File: config.mk
export PLATFORM = ihp-sg13g2
export DESIGN_NAME = arm_prog_loader
export DESIGN_NICKNAME = d
export VERILOG_FILES = /design/src/rtl/arm_prog_loader.sv
export SDC_FILE = /design/constraint.sdc
export NUM_CORES = 1
export LEC_CHECK = 0
export ABC_AREA = 1
export BUFFER_PORTS_ARGS = -buffer_cell sg13g2_buf_2
export CELL_PAD_IN_SITES_DETAIL_PLACEMENT = 1
export CELL_PAD_IN_SITES_GLOBAL_PLACEMENT = 1
export CORE_ASPECT_RATIO = 0.8
export CORE_MARGIN = 17
export CORE_UTILIZATION = 39
export DETAILED_ROUTE_END_ITERATION = 8
export GPL_ROUTABILITY_DRIVEN = 0
export PLACE_DENSITY_LB_ADDON = 0.15
export SYNTH_ARGS = -nofsm -noshare
export SYNTH_HDL_FRONTEND = slang
export SYNTH_SLANG_ARGS = --single-unit
File: constraint.sdc
create_clock -name clk -period 1.5 [get_ports clk]
set_clock_uncertainty 0.2 [all_clocks]
set_input_delay 0.3 -clock clk [delete_from_list [all_inputs] [get_ports clk]]
set_output_delay 0.3 -clock clk [all_outputs]
set_load 0.03 [all_outputs]
File: src/rtl/arm_prog_loader.sv
// arm_prog_loader: streams 32-bit words into memory port 2 at consecutive
// word addresses while holding arm_core in reset. It releases the core once
// the load completes and then watches halted.
// Optional build macro ARM_LOADER_CHECKSUM_EN: when defined, the in_last beat
// carries a 32-bit sum of all written words and is never written to memory.
// The loader releases the core only if that sum matches. When the macro is
// undefined, the in_last beat is an ordinary data word.
module arm_prog_loader #(
  parameter logic [31:0] BASE_ADDR = 32'h0000_0000,
  parameter int unsigned MEM_BYTES = 4096
) (
  input  logic        clk,
  input  logic        rst,
  input  logic        start,
  input  logic        in_valid,
  input  logic [31:0] in_data,
  input  logic        in_last,
  output logic        in_ready,
  input  logic        halted,
  output logic [31:0] mem_addr,
  output logic [31:0] mem_data_in,
  output logic        mem_write_en,
  output logic        core_rst,
  output logic [15:0] word_count,
  output logic        done,
  output logic        error
);

  // Capacity in words; the word counter is compared against this.
  localparam logic [15:0] CAP_WORDS = 16'(MEM_BYTES / 4);

  typedef enum logic [2:0] {
    S_IDLE  = 3'd0,
    S_LOAD  = 3'd1,
    S_FLUSH = 3'd2,
    S_RUN   = 3'd3,
    S_HALT  = 3'd4,
    S_ERROR = 3'd5
  } state_e;

  state_e      state_q, state_d;
  logic [31:0] addr_q, addr_d;
  logic [31:0] data_q, data_d;
  logic        we_q, we_d;
  logic [15:0] wc_q, wc_d;
  logic        core_rst_q, core_rst_d;
  logic        done_q, done_d;
  logic        error_q, error_d;
  logic        accept_s;
  logic        has_room_s;
`ifdef ARM_LOADER_CHECKSUM_EN
  logic [31:0] sum_q, sum_d;
`endif

  // Byte address of word n of the image; wraps modulo 2^32 by construction.
  function automatic logic [31:0] word_addr(input logic [15:0] n);
    word_addr = BASE_ADDR + {14'd0, n, 2'b00};
  endfunction

  assign accept_s   = in_valid && (state_q == S_LOAD);
  assign has_room_s = (wc_q < CAP_WORDS);

  // Next-state, write-port and counter logic.
  always_comb begin
    state_d = state_q;
    addr_d  = addr_q;
    data_d  = data_q;
    we_d    = 1'b0;
    wc_d    = wc_q;
`ifdef ARM_LOADER_CHECKSUM_EN
    sum_d   = sum_q;
`endif
    case (state_q)
      S_IDLE, S_HALT, S_ERROR: begin
        if (start) begin
          state_d = S_LOAD;
          wc_d    = 16'd0;
`ifdef ARM_LOADER_CHECKSUM_EN
          sum_d   = 32'd0;
`endif
        end else begin
          state_d = state_q;
        end
      end
      S_LOAD: begin
        if (accept_s) begin
`ifdef ARM_LOADER_CHECKSUM_EN
          if (in_last) begin
            // Checksum beat: compared, never written, exempt from capacity.
            if (sum_q == in_data) begin
              state_d = S_FLUSH;
            end else begin
              state_d = S_ERROR;
            end
          end else if (has_room_s) begin
            addr_d = word_addr(wc_q);
            data_d = in_data;
            we_d   = 1'b1;
            wc_d   = wc_q + 16'd1;
            sum_d  = sum_q + in_data;
          end else begin
            state_d = S_ERROR;
          end
`else
          if (has_room_s) begin
            addr_d = word_addr(wc_q);
            data_d = in_data;
            we_d   = 1'b1;
            wc_d   = wc_q + 16'd1;
            if (in_last) begin
              state_d = S_FLUSH;
            end else begin
              state_d = S_LOAD;
            end
          end else begin
            state_d = S_ERROR;
          end
`endif
        end else begin
          state_d = S_LOAD;
        end
      end
      S_FLUSH: begin
        // Gives the final write its cycle before the core leaves reset.
        state_d = S_RUN;
      end
      S_RUN: begin
        if (halted) begin
          state_d = S_HALT;
        end else begin
          state_d = S_RUN;
        end
      end
      default: begin
        state_d = S_IDLE;
      end
    endcase
  end

  // Status outputs follow the state being entered, so they are registered
  // alongside it and change on the same edge.
  always_comb begin
    core_rst_d = 1'b1;
    done_d     = 1'b0;
    error_d    = 1'b0;
    case (state_d)
      S_RUN: begin
        core_rst_d = 1'b0;
      end
      S_HALT: begin
        core_rst_d = 1'b0;
        done_d     = 1'b1;
      end
      S_ERROR: begin
        error_d = 1'b1;
      end
      default: begin
        core_rst_d = 1'b1;
      end
    endcase
  end

  // State and output registers; synchronous reset drops any write in flight.
  always_ff @(posedge clk) begin
    if (rst) begin
      state_q    <= S_IDLE;
      addr_q     <= 32'd0;
      data_q     <= 32'd0;
      we_q       <= 1'b0;
      wc_q       <= 16'd0;
      core_rst_q <= 1'b1;
      done_q     <= 1'b0;
      error_q    <= 1'b0;
`ifdef ARM_LOADER_CHECKSUM_EN
      sum_q      <= 32'd0;
`endif
    end else begin
      state_q    <= state_d;
      addr_q     <= addr_d;
      data_q     <= data_d;
      we_q       <= we_d;
      wc_q       <= wc_d;
      core_rst_q <= core_rst_d;
      done_q     <= done_d;
      error_q    <= error_d;
`ifdef ARM_LOADER_CHECKSUM_EN
      sum_q      <= sum_d;
`endif
    end
  end

  assign in_ready     = (state_q == S_LOAD);
  assign mem_addr     = addr_q;
  assign mem_data_in  = data_q;
  assign mem_write_en = we_q;
  assign core_rst     = core_rst_q;
  assign word_count   = wc_q;
  assign done         = done_q;
  assign error        = error_q;

endmodule

File: ihp-sg13g2_excerpts/config.mk
# Excerpt of ihp-sg13g2/config.mk
# A value set with ?= is a default, which the design's own settings replace.
export DONT_USE_CELLS += \
sg13g2_lgcp_1 \
sg13g2_sighold \
sg13g2_slgcp_1 \
sg13g2_dfrbp_2
export MIN_ROUTING_LAYER    ?= Metal2
export MAX_ROUTING_LAYER    ?= Metal5
File: ihp-sg13g2_excerpts/tech.lef
# Excerpt of ihp-sg13g2/lef/sg13g2_tech.lef
LAYER Metal2
  TYPE ROUTING ;
  DIRECTION VERTICAL ;
  PITCH 0.48 ;
  WIDTH 0.20 ;
END Metal2
LAYER Metal3
  TYPE ROUTING ;
  DIRECTION HORIZONTAL ;
  PITCH 0.42 ;
  WIDTH 0.20 ;
END Metal3
LAYER Metal4
  TYPE ROUTING ;
  DIRECTION VERTICAL ;
  PITCH 0.48 ;
  WIDTH 0.20 ;
END Metal4
LAYER Metal5
  TYPE ROUTING ;
  DIRECTION HORIZONTAL ;
  PITCH 0.42 ;
  WIDTH 0.20 ;
END Metal5
# Excerpt of ihp-sg13g2/lef/sg13g2_stdcell.lef
SITE CoreSite
  CLASS CORE ;
  SIZE 0.48 BY 3.78 ;
END CoreSite
File: ihp-sg13g2_excerpts/setRC.tcl
# Excerpt of ihp-sg13g2/setRC.tcl
# Resistance in kohm and capacitance in pF, per um of wire. Final timing uses extracted values instead.
set_layer_rc -layer Metal2 -resistance 2.53519E-03 -capacitance 1.69121E-04
set_layer_rc -layer Metal3 -resistance 1.54329E-03 -capacitance 1.82832E-04
set_layer_rc -layer Metal4 -resistance 6.31424E-04 -capacitance 1.66454E-04
set_layer_rc -layer Metal5 -resistance 6.84051E-04 -capacitance 8.57431E-05
set_wire_rc -signal -resistance 2.07259E-03 -capacitance 1.73072E-04
set_wire_rc -clock -resistance 2.48603E-03 -capacitance 1.44812E-04
File: ihp-sg13g2_excerpts/cells.lib
/* An excerpt, not the whole library; the values are those that the flow read. Cells: for some kinds
   of gate, the type with the most instances after synthesis of run 1. Some cells of the worst setup
   path after layout of run 1 are included. Delay tables are given for some arcs of that path.
   Everything else is left out. */
/* ihp-sg13g2/lib/sg13g2_stdcell_typ_1p20V_25C.lib */
library (sg13g2_stdcell_typ_1p20V_25C) {
  delay_model : table_lookup;
  capacitive_load_unit (1,pf);
  leakage_power_unit : "1pW";
  time_unit : "1ns";
  voltage_unit : "1V";
  nom_temperature : 25;
  nom_voltage : 1.2;
  operating_conditions (sg13g2_stdcell_typ_1p20V_25C) {
    process : 1;
    temperature : 25;
    voltage : 1.2;
  }
  lu_table_template (TIMING_DELAY_7x7ds1) {
    variable_1 : input_net_transition;
    variable_2 : total_output_net_capacitance;
  }
  cell (sg13g2_a21oi_1) {
    area : 9.072;
    cell_leakage_power : 114.477;
    pin (Y) {
      direction : "output";
      function : "!((A1*A2)+B1)";
    }
    pin (A1) {
      direction : "input";
      capacitance : 0.00301392;
    }
    pin (A2) {
      direction : "input";
      capacitance : 0.00304949;
    }
    pin (B1) {
      direction : "input";
      capacitance : 0.00287829;
    }
  }
  cell (sg13g2_dfrbpq_1) {
    area : 48.9888;
    cell_leakage_power : 510.516;
    pin (Q) {
      direction : "output";
      function : "IQ";
      timing () {
        related_pin : "CLK";
        timing_sense : non_unate;
        timing_type : rising_edge;
        cell_rise (TIMING_DELAY_7x7ds1) {
          index_1 ("0.0186, 0.0966, 0.174, 0.3294, 0.6408, 1.263, 2.5074");
          index_2 ("0.001, 0.0234, 0.039, 0.0648, 0.108, 0.18, 0.3");
          values ( \
            "0.156312, 0.221556, 0.264872, 0.336742, 0.456284, 0.655461, 0.98727", \
            "0.193883, 0.259702, 0.303134, 0.374646, 0.494267, 0.693571, 1.02603", \
            "0.219552, 0.28525, 0.328671, 0.400172, 0.519756, 0.718981, 1.05283", \
            "0.258003, 0.323679, 0.367198, 0.438686, 0.558207, 0.75734, 1.0894", \
            "0.313349, 0.378983, 0.422406, 0.494019, 0.613563, 0.812697, 1.14462", \
            "0.389671, 0.455303, 0.498808, 0.570266, 0.689911, 0.889149, 1.22102", \
            "0.492522, 0.55849, 0.601935, 0.673454, 0.793027, 0.992345, 1.32417" \
          );
        }
      }
    }
    pin (CLK) {
      direction : "input";
      capacitance : 0.00276968;
    }
    pin (D) {
      direction : "input";
      capacitance : 0.00141962;
    }
    pin (RESET_B) {
      direction : "input";
      capacitance : 0.00508666;
    }
    ff (IQ,IQN) {
      clear : "RESET_B'";
      clocked_on : "CLK";
      next_state : "D";
    }
  }
  cell (sg13g2_inv_1) {
    area : 5.4432;
    cell_leakage_power : 63.0032;
    pin (Y) {
      direction : "output";
      function : "!(A)";
    }
    pin (A) {
      direction : "input";
      capacitance : 0.00286745;
    }
  }
  cell (sg13g2_nand2_2) {
    area : 10.8864;
    pin (Y) {
      direction : "output";
      function : "!(A*B)";
      timing () {
        related_pin : "B";
        timing_sense : negative_unate;
        timing_type : combinational;
        cell_fall (TIMING_DELAY_7x7ds1) {
          index_1 ("0.0186, 0.0966, 0.174, 0.3294, 0.6408, 1.263, 2.5074");
          index_2 ("0.001, 0.0468, 0.078, 0.1296, 0.216, 0.36, 0.6");
          values ( \
            "0.0335398, 0.133185, 0.199677, 0.309473, 0.493418, 0.799786, 1.31017", \
            "0.0573555, 0.170153, 0.237361, 0.347459, 0.53152, 0.838136, 1.34871", \
            "0.0707263, 0.201703, 0.271956, 0.383336, 0.567648, 0.874229, 1.38559", \
            "0.0874377, 0.253501, 0.332187, 0.450887, 0.638709, 0.946017, 1.45676", \
            "0.109149, 0.33448, 0.431088, 0.567201, 0.771483, 1.08904, 1.60204", \
            "0.141235, 0.454795, 0.580609, 0.752435, 0.993675, 1.34648, 1.8855", \
            "0.190172, 0.620193, 0.797667, 1.02807, 1.33693, 1.76615, 2.37824" \
          );
        }
      }
    }
    pin (A) {
      direction : "input";
      capacitance : 0.00559162;
    }
    pin (B) {
      direction : "input";
      capacitance : 0.00571313;
    }
  }
  cell (sg13g2_nor2_1) {
    area : 7.2576;
    pin (Y) {
      direction : "output";
      function : "!(A+B)";
      timing () {
        related_pin : "B";
        timing_sense : negative_unate;
        timing_type : combinational;
        cell_rise (TIMING_DELAY_7x7ds1) {
          index_1 ("0.0186, 0.0966, 0.174, 0.3294, 0.6408, 1.263, 2.5074");
          index_2 ("0.001, 0.0234, 0.039, 0.0648, 0.108, 0.18, 0.3");
          values ( \
            "0.0354437, 0.167884, 0.257977, 0.406183, 0.654438, 1.06774, 1.75696", \
            "0.0583183, 0.203188, 0.293381, 0.442158, 0.690831, 1.10461, 1.79402", \
            "0.0706742, 0.236449, 0.327929, 0.476635, 0.725244, 1.14, 1.82824", \
            "0.0875366, 0.294866, 0.395804, 0.54924, 0.798443, 1.21217, 1.90141", \
            "0.110238, 0.382659, 0.507416, 0.682432, 0.944948, 1.36212, 2.05097", \
            "0.139966, 0.503209, 0.664244, 0.885028, 1.19355, 1.64636, 2.34522", \
            "0.178398, 0.659607, 0.878351, 1.16965, 1.5666, 2.11326, 2.89652" \
          );
        }
      }
    }
    pin (A) {
      direction : "input";
      capacitance : 0.00304068;
    }
    pin (B) {
      direction : "input";
      capacitance : 0.00291906;
    }
  }
}
======== Word level (Yosys, flattened, before mapping) ========
Cells that the tools add are included.
operators by class
  add/sub/neg operators ................... 1
  $mul .................................... 0
  divide/modulo/power cells ............... 0
  magnitude comparators ................... 1
  equal/unequal tests ..................... 11
  shifts and indexed selects .............. 0
  multiplexer cells ....................... 14
  bitwise gates (word level) .............. 2
  reductions and logical operators ........ 8
operators by type and width
  cell                                                                     number
  16-bit 2-to-1 mux                                                        3
  16-bit case mux with 2 select lines                                      1
  16-bit by 1-bit adder with 16-bit output (second input constant)         1
  16-bit by 11-bit < comparator with 1-bit output (second input constant)  1
  3-bit equality test (second input constant)                              4
  3-bit 2-to-1 mux                                                         4
  3-bit case mux with 4 select lines                                       1
  3-bit by 2-bit equality test with 1-bit output (second input constant)   3
  3-bit OR reduction                                                       2
  1-bit 2-to-1 mux                                                         4
  2-bit by 1-bit != test with 1-bit output (second input constant)         2
  4-bit AND reduction                                                      1
  3-bit by 1-bit equality test with 1-bit output (second input constant)   1
  3-bit zero test                                                          1
  3-bit AND reduction                                                      1
  2-bit 2-to-1 mux                                                         1
  2-bit != test (second input constant)                                    1
  1-bit inverter                                                           2
  2-bit nonzero test                                                       1
  2-bit OR reduction                                                       1
  1-bit logical AND                                                        1
storage, ports and cells
  register bits ........................... 71
  latch bits .............................. 0
  memory bits (writable) .................. 0
  memory bits (read-only) ................. 0
  input bits .............................. 38
  output and inout bits ................... 85
  logic and storage cells ................. 45
  memories ................................ 0

======== Longest topological paths before layout ========
Gate-level depths: netlist of run 1.
  depth after elaboration ................. 7
  mapped depth ............................ 11
  mapped depth without buffers ............ 10

======== Worst setup path after synthesis of run 1 ========
No wires, ideal clock.
  path kind ............................... register -> register
  start ................................... reg wc_q[12], in the netlist word_count[12]
  end ..................................... reg wc_q[10], in the netlist word_count[10]
  library setup time ...................... 120 ps
  data arrival time ....................... 967 ps
  data required time ...................... 1180 ps
  path slack .............................. 213 ps
  stages on the path, launching flop included .. 11
  path buffers ............................ 1
  clock period less this slack ............ 1287 ps
  cell sequence ........................... dfrbpq_1 > nor2_1 > nand2_1 > nor2_2 > nand2_1 > buf_4 > nand2_2 > nand3_1 > nor3_2 > nor2b_1 > nor2b_1
on the way
  cells in the longest elaborated chain, start to end .. 3
ends and longest elaborated chain
  item                                                       line  text
  start, declared                                            45    logic [15:0] wc_q, wc_d;
  start signal, assigned                                     182   wc_q <= wc_d;
  16-bit by 11-bit < comparator with 1-bit output            61    assign has_room_s = (wc_q < CAP_WORDS);
  2-bit by 1-bit != test with 1-bit output (no source line)  -
  4-bit AND reduction (no source line)                       -
Every way passes these cells.
A chain may end at the register's enable or synchronous reset.

======== Worst setup path in the final report of run 1 ========
  start ................................... reg state_q[0]
  end ..................................... out in_ready
on the way
  cells in the longest elaborated chain, start to end .. 1
ends and longest elaborated chain
  item                                            line  text
  start, declared                                 41    state_e state_q, state_d;
  start signal, assigned                          178   state_q <= state_d;
  3-bit by 1-bit equality test with 1-bit output  192   assign in_ready = (state_q == S_LOAD);
  end, declared                                   18    output logic in_ready,
Every way passes these cells.

======== Use of the excerpt's cells after synthesis of run 1 ========
cells by type
  library cell      number  area of all instances (µm²)
  dfrbpq_1          71      3478.2
  inv_1             50      272.2
  a21oi_1           49      444.5
  nor2_1            15      108.9
  nand2_2           2       21.8
  other types (17)  134     1188.4
  all cells         321     5514.0

======== Cell delays on the worst setup path of the routed design of run 1 ========
With extracted wires. A load is pins plus wire; the timer also models wire resistance, so a delay can differ from the table's value at that load.
start of the path
  path kind ............................... register -> output
  launch clock arrival .................... 0.3322 ns
arc by arc
  library cell  arc     transitions  input wire delay (ns)  input transition (ns)  fanout  output load (pF)  cell delay (ns)
  dfrbpq_1      CLK->Q  rise->rise   0.0000                 0.0336                 3       0.0182            0.2137
  nand2_2       B->Y    rise->fall   0.0003                 0.0818                 3       0.0164            0.0899
  nor2_1        B->Y    fall->rise   0.0001                 0.0636                 2       0.0089            0.0976
  buf_2         A->X    rise->rise   0.0001                 0.0941                 1       0.0328            0.1415
end of the path
  data arrival time ....................... 0.8759 ns
  data required time ...................... 1.0000 ns
  path slack .............................. 0.1241 ns

==> results of run 1 <==
[metal layers]
layer	part of all wire (%)	up-vias	routed length [um]
Metal4	0.57	0	75
Metal1	-	1490	-
Metal5	0	-	0
Metal2	58	1167	7630
Metal3	41	17	5440
[cell type report]
| cell class | instances | area share (%) |
|---|---|---|
| tie cells | 87 | 7.76 |
| inverters | 53 | 3.61 |
| multi-input cells | 163 | 18.4 |
| clock inverters | 9 | 0.602 |
| repair buffers | 176 | 22.1 |
| flip-flops and latches | 71 | 42.8 |
| clock buffers | 17 | 4.82 |
[worst max-delay path, delay by kind of cell, from the launching register on]
| kind | cells | cell delay (ns) |
|---|---|---|
| buffers and inverters | 1 | 0.14 |
| flip-flops | 1 | 0.21 |
| AND/OR/NAND/NOR | 2 | 0.19 |
[layout by cell type (no fill, tap or decap), drive strengths merged]
master	count
a21oi	49
nor3	11
nand3	6
nand2b	2
nand4	1
nor2b	4
buf	162
and2	1
nand2	17
tiehi	71
nor2	16
o21ai	46
tielo	16
dfrbpq	71
and3	10
inv	62
dlygate4sd3	31
[path summary, 6_finish.rpt]
check / slack [ns] / to / from
hold / removal: 0.01 / mem_data_in[28]$_SDFFE_PP0P_ / in_data[28]
hold reg to reg: 0.08 / mem_addr[12]$_SDFFE_PP0P_ / mem_addr[12]$_SDFFE_PP0P_
setup reg to reg: 0.17 / mem_data_in[8]$_SDFFE_PP0P_ / word_count[12]$_SDFFE_PP0P_
setup / recovery: 0.12 / in_ready / state_q[0]$_SDFF_PP0_
[per-stage QoR]
stage / hold slack [ns] / util, %
floorplan: 0.112 / -
global placement: 0.0735 / 52.8
detailed placement: 0.0752 / 52.8
CTS: 0.000848 / 59.7
global route: 0.0202 / 60.1
finish: 0.0123 / 60.1
[report_power, final]
part	total, mW	switching (mW)	internal [mW]
Clock	1.35	0.533	0.821
Sequential	2.73	0.0360	2.69
Combinational	0.512	0.318	0.194
[state kept, by name (all words and copies together), names as in the netlist]
name / cells
word_count: 16
error: 1
mem_data_in: 32
state_q: 3
core_rst: 1
done: 1
mem_addr: 16
mem_write_en: 1
[kinds of logic (layout without fill, tap and decap cells)]
family	Yosys count	count (layout)	share of synthesized area, %
compound gates	95	95	15.6
flops	71	71	63.1
buf+inv	85	255	9.77
other cells	2	87	0.263
simple gates	68	68	11.3
[timing repair]
item / in CTS / in global routing
endpoints found under the hold margin: 32 / 1
setup buffers: 0 / 5
gates resized for setup: 0 / 4
hold buffers: 30 / 1
setup endpoints to repair: 0 / 27
==> results.txt, run 1 <==
Design Area, Final: 8130 um^2
Cell Area, Synth: 5510 um^2
DP HPWL: 10100 um
Via count: 2674
Critical path's slowest cell: dfrbpq_1
CTS H-tree lvls: 4
Storage cell area: 3480 um^2
First-pass GRT wire length: 20200 um
Cell total after placement: 514
Pins over their fanout limit: 1
Outcome: finished, violations left
Metal4 usage: 0%
Post-synth top area cell: dfrbpq_1
Layer with the highest usage: Metal2
Peak VDD IR: 5160 uV
Post-Layout Cell Count: 576
Synthesis warning total: 1
Total negative setup slack: 0 ns
Routed wire length: 13100 um
Crit-path cells: nand2_2 -> nor2_1 -> buf_2
RSZ-0062 raised after global routing: false
CP Capture Type: output port
Max incr delay on CP: 0.21 ns
Area taken by multi-input logic gates: 1490 um^2
Initial Utilization: 40.8%
N_diodes: 0
Setup violators final: 0
Place WS: -0.0298 ns
Row cnt: 27
Die area: 23400 um^2
Seq/Total Area, Yosys: 63.1%
Placed Instance Area: 7140 um^2
Synthesis-to-layout area growth: 47.5%
GRT overflow: 0
Clock slew at reported path FFs: 0.03 ns
Share of layout cells above drive strength 1: 25.0%
First-pass DRT Iterations: 4
# Taps: 0
Crit start category: flip-flop
Hold WC Path Type: in -> reg
Max Slew Vio Count: 0
#FFs+latches synth: 71
P per Cell Area: 565 nW/um^2
Mapped Cells: 321
Hold Fails Final Rpt: 0
Failing checks: max-fanout violations
Slew @ Worst Pin: 0.192 ns
Clock sink count: 71
Grt Metal3 use: 11.6%
Tcrit/Tclk final: 91.7%
Core ar.: 13500 um^2
Antenna Nets Post-Route: 0
Worst hold stages: 3
Num CTS Buffers: 17
Port bufs: 106
Synth unique cells: 22
Die height: 140 um
Min Tclk post-route: 1.38 ns
Synth top area share: 63.1%
Vias per cell: 4.64
Setup ws final: 0.124 ns
Initial antenna violation count: 0
Root Buffer: buf_4
Number of global-route vias before repair: 2970
Worst-Skew Late Latency: 0.33 ns
Most frequent cells after synthesis: 71 x dfrbpq_1, 50 x inv_1, 49 x a21oi_1
Total Power: 4.60 mW
Total track usage: 7.76%
IO Count: 123
CTS tree: built
Worst Reg-to-Reg Cells: 9
Final nets: 607
Iter 0 DRT Violations: 108
Avg Inst Size Synth: 17.2 um^2
Largest net degree at the start of global routing: 17
Main synth FF type: dfrbpq_1
Chip width: 167 um
Residual DRC: 0
CP Max Fanout: 3
Drt wl/cell: 22.8 um
Count leader, synth: dfrbpq_1
Max Fclk: 727 MHz
Req. time, crit path: 1.00 ns
Leading post-synthesis cells by cell area: dfrbpq_1 63%, a21oi_1 8.1%, o21ai_1 7.6%
CP Class: reg -> out
GR Util Metal2: 20.6%
CTS Buffer Depth: 2
Pleak: 330 nW
Fillers: 917
Slew HR: 92.4%
Crit path DAT: 0.88 ns
Max-Cap Viols: 0
Power figures use the tool's default switching activity.
==> run 2: changes to the inputs <==
--- a/config.mk
+++ b/config.mk
@@ -12,6 +12,7 @@
 export CORE_ASPECT_RATIO = 0.8
 export CORE_MARGIN = 17
 export CORE_UTILIZATION = 39
+export CTS_BUF_LIST = sg13g2_buf_4 sg13g2_buf_8 sg13g2_buf_16
 export DETAILED_ROUTE_END_ITERATION = 8
 export GPL_ROUTABILITY_DRIVEN = 0
 export PLACE_DENSITY_LB_ADDON = 0.15
==> run 2 against run 1 <==
Net effect: the run still ends with max-fanout violations unresolved; sequential cell count unchanged; register-to-register slack got worse by 0.06 ns; global-route usage increased by 0.32 points; cell count increased by 1.7%; first-iteration DRC count increased by 25%; critical path depth increased by 1; sequential share of layout area decreased by 2.4 points; non-clock buffer count increased by 10; clock power increased by 71%; routed wire length increased by 2.6%.
==> results.txt, run 2 (synthesis gave the netlist of run 1 again) <==
Req. time, crit path: 1.00 ns
Place WS: -0.0298 ns
Critical Path Start: state_q[2]$_SDFF_PP0_
Crit-path cells: inv_4 -> nand2_2 -> nor2_2 -> buf_8
Worst Reg-to-Reg Cells: 10
Hold WS: 0.0819 ns
Power share of the combinational group: 9.6%
Share of layout cells above drive strength 1: 25.3%
Metal4 usage: 0%
Port bufs: 106
Die height: 140 um
Antenna Nets Post-Route: 0
Final nets: 617
Chip width: 167 um
RSZ-0062 raised after global routing: true
Max incr delay on CP: 0.20 ns
Worst-Skew Late Latency: 0.46 ns
Most frequent cells in the layout: 113 x buf_2, 71 x tiehi, 69 x dfrbpq_1
Clock power share: 41.4%
Num CTS Buffers: 17
Iter 0 DRT Violations: 135
GRT overflow: 0
Core ar.: 13500 um^2
Total internal power: 4.55 mW
Largest net degree at the start of global routing: 17
Crit path DAT: 0.96 ns
Residual DRC: 0
Setup ws final: 0.0418 ns
Die area: 23400 um^2
Clock sink count: 71
Outcome: finished, violations left
Commonest non-fill, non-tap cell in the layout: buf_2
Hold Fails Final Rpt: 0
P per Cell Area: 645 nW/um^2
Routed wire length: 13500 um
Worst Hold End: mem_addr[12]$_SDFFE_PP0P_
Metal2 WL: 7840 um
Max FFs per register: 32
Tcrit/Tclk final: 97.2%
RR Endpoint: mem_data_in[8]$_SDFFE_PP0P_
Via count: 2735
FF-to-FF Start: state_q[2]$_SDFF_PP0_
Flop2flop setup slack: 0.11 ns
Pleak: 309 nW
HP Start: mem_addr[12]$_SDFFE_PP0P_
NetSw: 1.02 mW
Vias per cell: 4.67
Clock slew at reported path FFs: 0.03 ns
Initial Utilization: 40.8%
Slew @ Worst Pin: 0.333 ns
GR Util Metal2: 21.6%
Total track usage: 8.08%
Synthesis-to-layout area growth: 56.6%
First-pass GRT wire length: 20900 um
Metal4 WL post-DR: 46 um
Failing checks: max-fanout violations
CP Class: reg -> out
DP HPWL: 10100 um
Number of global-route vias before repair: 3059
Pins over their fanout limit: 1
Sw Share: 18.3%
# Taps: 0
Layer with the highest usage: Metal2
Metal3 wire length: 5610 um
Sequential Power Share: 49.0%
Peak VDD IR: 10100 uV
Fillers: 888
CTS tree: built
CTS H-tree lvls: 4
Max Fclk: 686 MHz
CP Capture Type: output port
Max-Cap Viols: 0
Critical path's slowest cell: dfrbpq_2
N_diodes: 0
Slew HR: 86.7%
Setup violators final: 0
Grt Metal3 use: 12.0%
First-pass DRT Iterations: 4
IO Count: 123
Root Buffer: buf_4
Row cnt: 27
Crit start category: flip-flop
Hold WC Path Type: reg -> reg
Core Util, Final: 63.9%
Min Tclk post-route: 1.46 ns
Worst hold stages: 1
CTS Buffer Depth: 2
Drt wl/cell: 23.0 um
Max Slew Vio Count: 0
CP Max Fanout: 3
Initial antenna violation count: 0
[run 2: cell count changes in the layout (fill, tap and decap cells not counted), sizes merged]
| cell | previous run | this run |
|---|---|---|
| dlygate4sd3 | 31 | 37 |
| buf | 162 | 166 |
[run 2: worst max-delay path by stage]
stage	end	slack, ns	depth (start not counted)
final	in_ready	0.04	4
after detailed placement	word_count[10]$_SDFFE_PP0P_	-0.03	9
after global placement	mem_data_in[20]$_SDFFE_PP0P_	0.02	9
after CTS	in_ready	0.01	4
after global routing	word_count[10]$_SDFFE_PP0P_	-0.02	9
after floorplan	word_count[10]$_SDFFE_PP0P_	0.21	10
[run 2: power groups by stage]
stage / clock network [mW] / logic, mW / registers (mW)
5_1_grt: 2.44 / 0.588 / 2.74
3_5_place_dp: 0 / 0.453 / 2.76
2_1_floorplan: 0 / 0.184 / 2.84
4_1_cts: 2.35 / 0.526 / 2.73
3_3_place_gp: 0 / 0.443 / 2.75
6_report: 2.31 / 0.536 / 2.73
[run 2: critical path, delay by kind of cell (launching register included)]
kind,cells,cell delay (ns)
buffers and inverters,2,0.13
flip-flops,1,0.20
AND/OR/NAND/NOR,2,0.16
[run 2: cell type report]
cell class | instances | area, um^2 | area share [%]
repair buffers | 186 | 1940 | 22.4
clock inverters | 9 | 49.0 | 0.567
flip-flops and latches | 71 | 3480 | 40.3
tie cells | 87 | 631 | 7.31
clock buffers | 17 | 740 | 8.57
multi-input cells | 163 | 1500 | 17.3
inverters | 53 | 298 | 3.45
[run 2: per-stage QoR]
step                      setup TNS, ns  instance area [um^2]  instances  power [mW]
after floorplan                       0                  6130        406        3.02
after global placement                0                  7140        514        3.20
after detailed placement        -0.0298                  7140        514        3.21
after CTS                             0                  8570        580        5.61
after global routing            -0.0374                  8630        586        5.76
final                                 0                  8630        586        5.57
[run 2: per-layer routing]
layer   vias up  share of wire (%)
Metal1     1515                  -
Metal2     1207                 58
Metal3       13                 42
Metal4        0               0.34
Metal5        -                  0
[run 2: timing repair]
item	in CTS	in global routing
cloned	0	0
endpoints found under the hold margin	40	0
hold buffers	37	0
gates resized for setup	4	7
pin swaps	1	4
endpoints found under the setup margin	1	35
setup buffers	3	6
==> run 3: changes to the inputs <==
--- a/config.mk
+++ b/config.mk
@@ -15,7 +15,7 @@
 export CTS_BUF_LIST = sg13g2_buf_4 sg13g2_buf_8 sg13g2_buf_16
 export DETAILED_ROUTE_END_ITERATION = 8
 export GPL_ROUTABILITY_DRIVEN = 0
-export PLACE_DENSITY_LB_ADDON = 0.15
+export PLACE_DENSITY_LB_ADDON = 0.1
 export SYNTH_ARGS = -nofsm -noshare
 export SYNTH_HDL_FRONTEND = slang
 export SYNTH_SLANG_ARGS = --single-unit
==> constraint.sdc (replaced) <==
create_clock -name clk -period 1.5 [get_ports clk]
set_clock_uncertainty 0.2 [all_clocks]
set_input_delay 0.3 -clock clk [delete_from_list [all_inputs] [get_ports clk]]
set_output_delay 0.3 -clock clk [all_outputs]
set_load 0.01 [all_outputs]
==> run 3 against run 2 <==
Net effect: first-iteration DRC count is 24% lower; highest routed layer unchanged; non-clock buffer count is 8 lower; worst hold slack better by 0.0064 ns; via count is 1.2% higher; combinational power is 18% lower; worst setup slack better by 0.021 ns; sequential share of layout area is 0.32 points higher; register-to-register slack hardly changed; global-route usage is 0.21 points higher; the flow still finishes with violations (max-fanout violations).
==> results.txt, run 3 (synthesis gave the netlist of run 1 again) <==
Most frequent cells in the layout: 116 x buf_2, 71 x tiehi, 69 x dfrbpq_1
FF-to-FF Start: word_count[12]$_SDFFE_PP0P_
Outcome: finished, violations left
Metal3 wire length: 5710 um
Post-Layout Cell Count: 578
CP Max Fanout: 3
Vias per cell: 4.79
Setup violators final: 0
Core Util, Final: 63.4%
Max-Cap Viols: 0
Hold Fails Final Rpt: 0
Metal2 WL: 8320 um
Clock slew at reported path FFs: 0.03 ns
Tcrit/Tclk final: 95.8%
Crit path depth: 4
Antenna Nets Post-Route: 0
IO Count: 123
Worst Reg-to-Reg Cells: 9
Routed wire length: 14100 um
Total negative setup slack: 0 ns
Total track usage: 8.30%
Critical path destination: in_ready
Power share of the combinational group: 8.0%
Place WS: 0.0189 ns
GRT overflow: 0
Clock power share: 42.2%
Sequential Power Share: 49.8%
Core ar.: 13500 um^2
Metal4 WL post-DR: 83 um
Synthesis-to-layout area growth: 55.3%
Largest net degree at the start of global routing: 17
Crit start category: flip-flop
Root Buffer: buf_4
Iter 0 DRT Violations: 102
Die height: 140 um
Max Fclk: 696 MHz
CP Capture Type: output port
CP Class: reg -> out
Final nets: 609
CTS Buffer Depth: 2
Pleak: 312 nW
Crit path DAT: 0.94 ns
P per Cell Area: 640 nW/um^2
Drt wl/cell: 24.4 um
N_diodes: 0
RR Endpoint: mem_data_in[30]$_SDFFE_PP0P_
Flop2flop setup slack: 0.10 ns
DP HPWL: 10200 um
Min Tclk post-route: 1.44 ns
Num CTS Buffers: 17
Sw Share: 17.3%
Via count: 2769
Slew HR: 86.9%
Clock sink count: 71
Initial antenna violation count: 0
Total internal power: 4.54 mW
Worst-Skew Late Latency: 0.46 ns
Cell total after placement: 512
Die area: 23400 um^2
Worst path bufs/invs: 2
Commonest non-fill, non-tap cell in the layout: buf_2
Initial Utilization: 40.8%
Max incr delay on CP: 0.20 ns
Req. time, crit path: 1.00 ns
Residual DRC: 0
Family with the most delay on the worst path: flip-flops
Setup ws final: 0.0623 ns
Critical path's slowest cell: dfrbpq_2
Share of layout cells above drive strength 1: 25.8%
NetSw: 946 uW
Top layer in use: Metal4
Max Slew Vio Count: 0
Hold WC Path Type: reg -> reg
First-pass GRT wire length: 21600 um
First-pass DRT Iterations: 4
Critical Path Start: state_q[2]$_SDFF_PP0_
# Taps: 0
CTS tree: built
Row cnt: 27
Max FFs per register: 32
CTS H-tree lvls: 4
Crit-path cells: inv_4 -> nand2_2 -> nor2_2 -> buf_2
Peak VDD IR: 6320 uV
Failing checks: max-fanout violations
Chip width: 167 um
Port bufs: 106
Slew @ Worst Pin: 0.328 ns
Pins over their fanout limit: 1
Number of global-route vias before repair: 3052
## run 3: cell types whose count changed in the layout (fill, tap and decap cells not counted)
cell,before,now
nor2_1,12,14
buf_8,2,1
nor2_2,4,2
buf_2,113,116
nor3_1,9,8
buf_1,32,22
nor3_2,2,3
## run 3: routing by layer
layer / GRT usage (%) / vias up
Metal5: 0 / -
Metal3: 12.0 / 14
Metal4: 0 / 0
Metal2: 22.6 / 1250
Metal1: - / 1505
## run 3: power groups by stage
stage	registers (mW)	logic, mW	clock network (mW)
floorplan	2.77	0.166	0
global placement	2.75	0.352	0
detailed placement	2.76	0.361	0
CTS	2.73	0.426	2.36
global route	2.74	0.489	2.43
finish	2.73	0.439	2.31
## run 3: per-stage QoR
step / instance area [um^2] / power [mW] / hold WS [ns]
after floorplan: 6130 / 2.94 / 0.0906
after global placement: 7130 / 3.10 / 0.0733
after detailed placement: 7130 / 3.12 / 0.0762
after CTS: 8540 / 5.51 / 0.0882
after global routing: 8570 / 5.66 / 0.102
final: 8570 / 5.48 / 0.0882
## run 3: worst reg2reg max path, delay by kind of cell, from the launching register on
family / cells / stage delay, ns
buf+inv: 3 / 0.36
simple gates: 4 / 0.34
flops: 1 / 0.19
compound gates: 2 / 0.20
## run 3: cell type report
cell class / count / area, um^2
Clock buffer: 17 / 740
Clock inverter: 9 / 49.0
Fill cell: 903 / 4960
Inverter: 53 / 298
Multi-Input combinational cell: 163 / 1500
Sequential cell: 71 / 3480
Tie cell: 87 / 631
Timing Repair Buffer: 178 / 1870
## run 3: worst min-delay path by stage
stage          slack (ns)  cells past startpoint                    startpoint                      endpoint
3_5_place_dp         0.08                      1     mem_addr[14]$_SDFFE_PP0P_     mem_addr[14]$_SDFFE_PP0P_
3_3_place_gp         0.07                      2  mem_data_in[22]$_SDFFE_PP0P_  mem_data_in[22]$_SDFFE_PP0P_
4_1_cts              0.09                      2  mem_data_in[22]$_SDFFE_PP0P_  mem_data_in[22]$_SDFFE_PP0P_
6_report             0.09                      2  mem_data_in[27]$_SDFFE_PP0P_  mem_data_in[27]$_SDFFE_PP0P_
2_1_floorplan        0.09                      2  mem_data_in[28]$_SDFFE_PP0P_  mem_data_in[28]$_SDFFE_PP0P_
5_1_grt              0.10                      2  mem_data_in[13]$_SDFFE_PP0P_  mem_data_in[13]$_SDFFE_PP0P_
## run 3: what timing repair did
action	CTS	global route
pin swaps	0	2
gates resized for setup	1	6
hold buffers	38	0
setup buffers	0	3
endpoints found under the setup margin	1	13
endpoints found under the hold margin	41	0
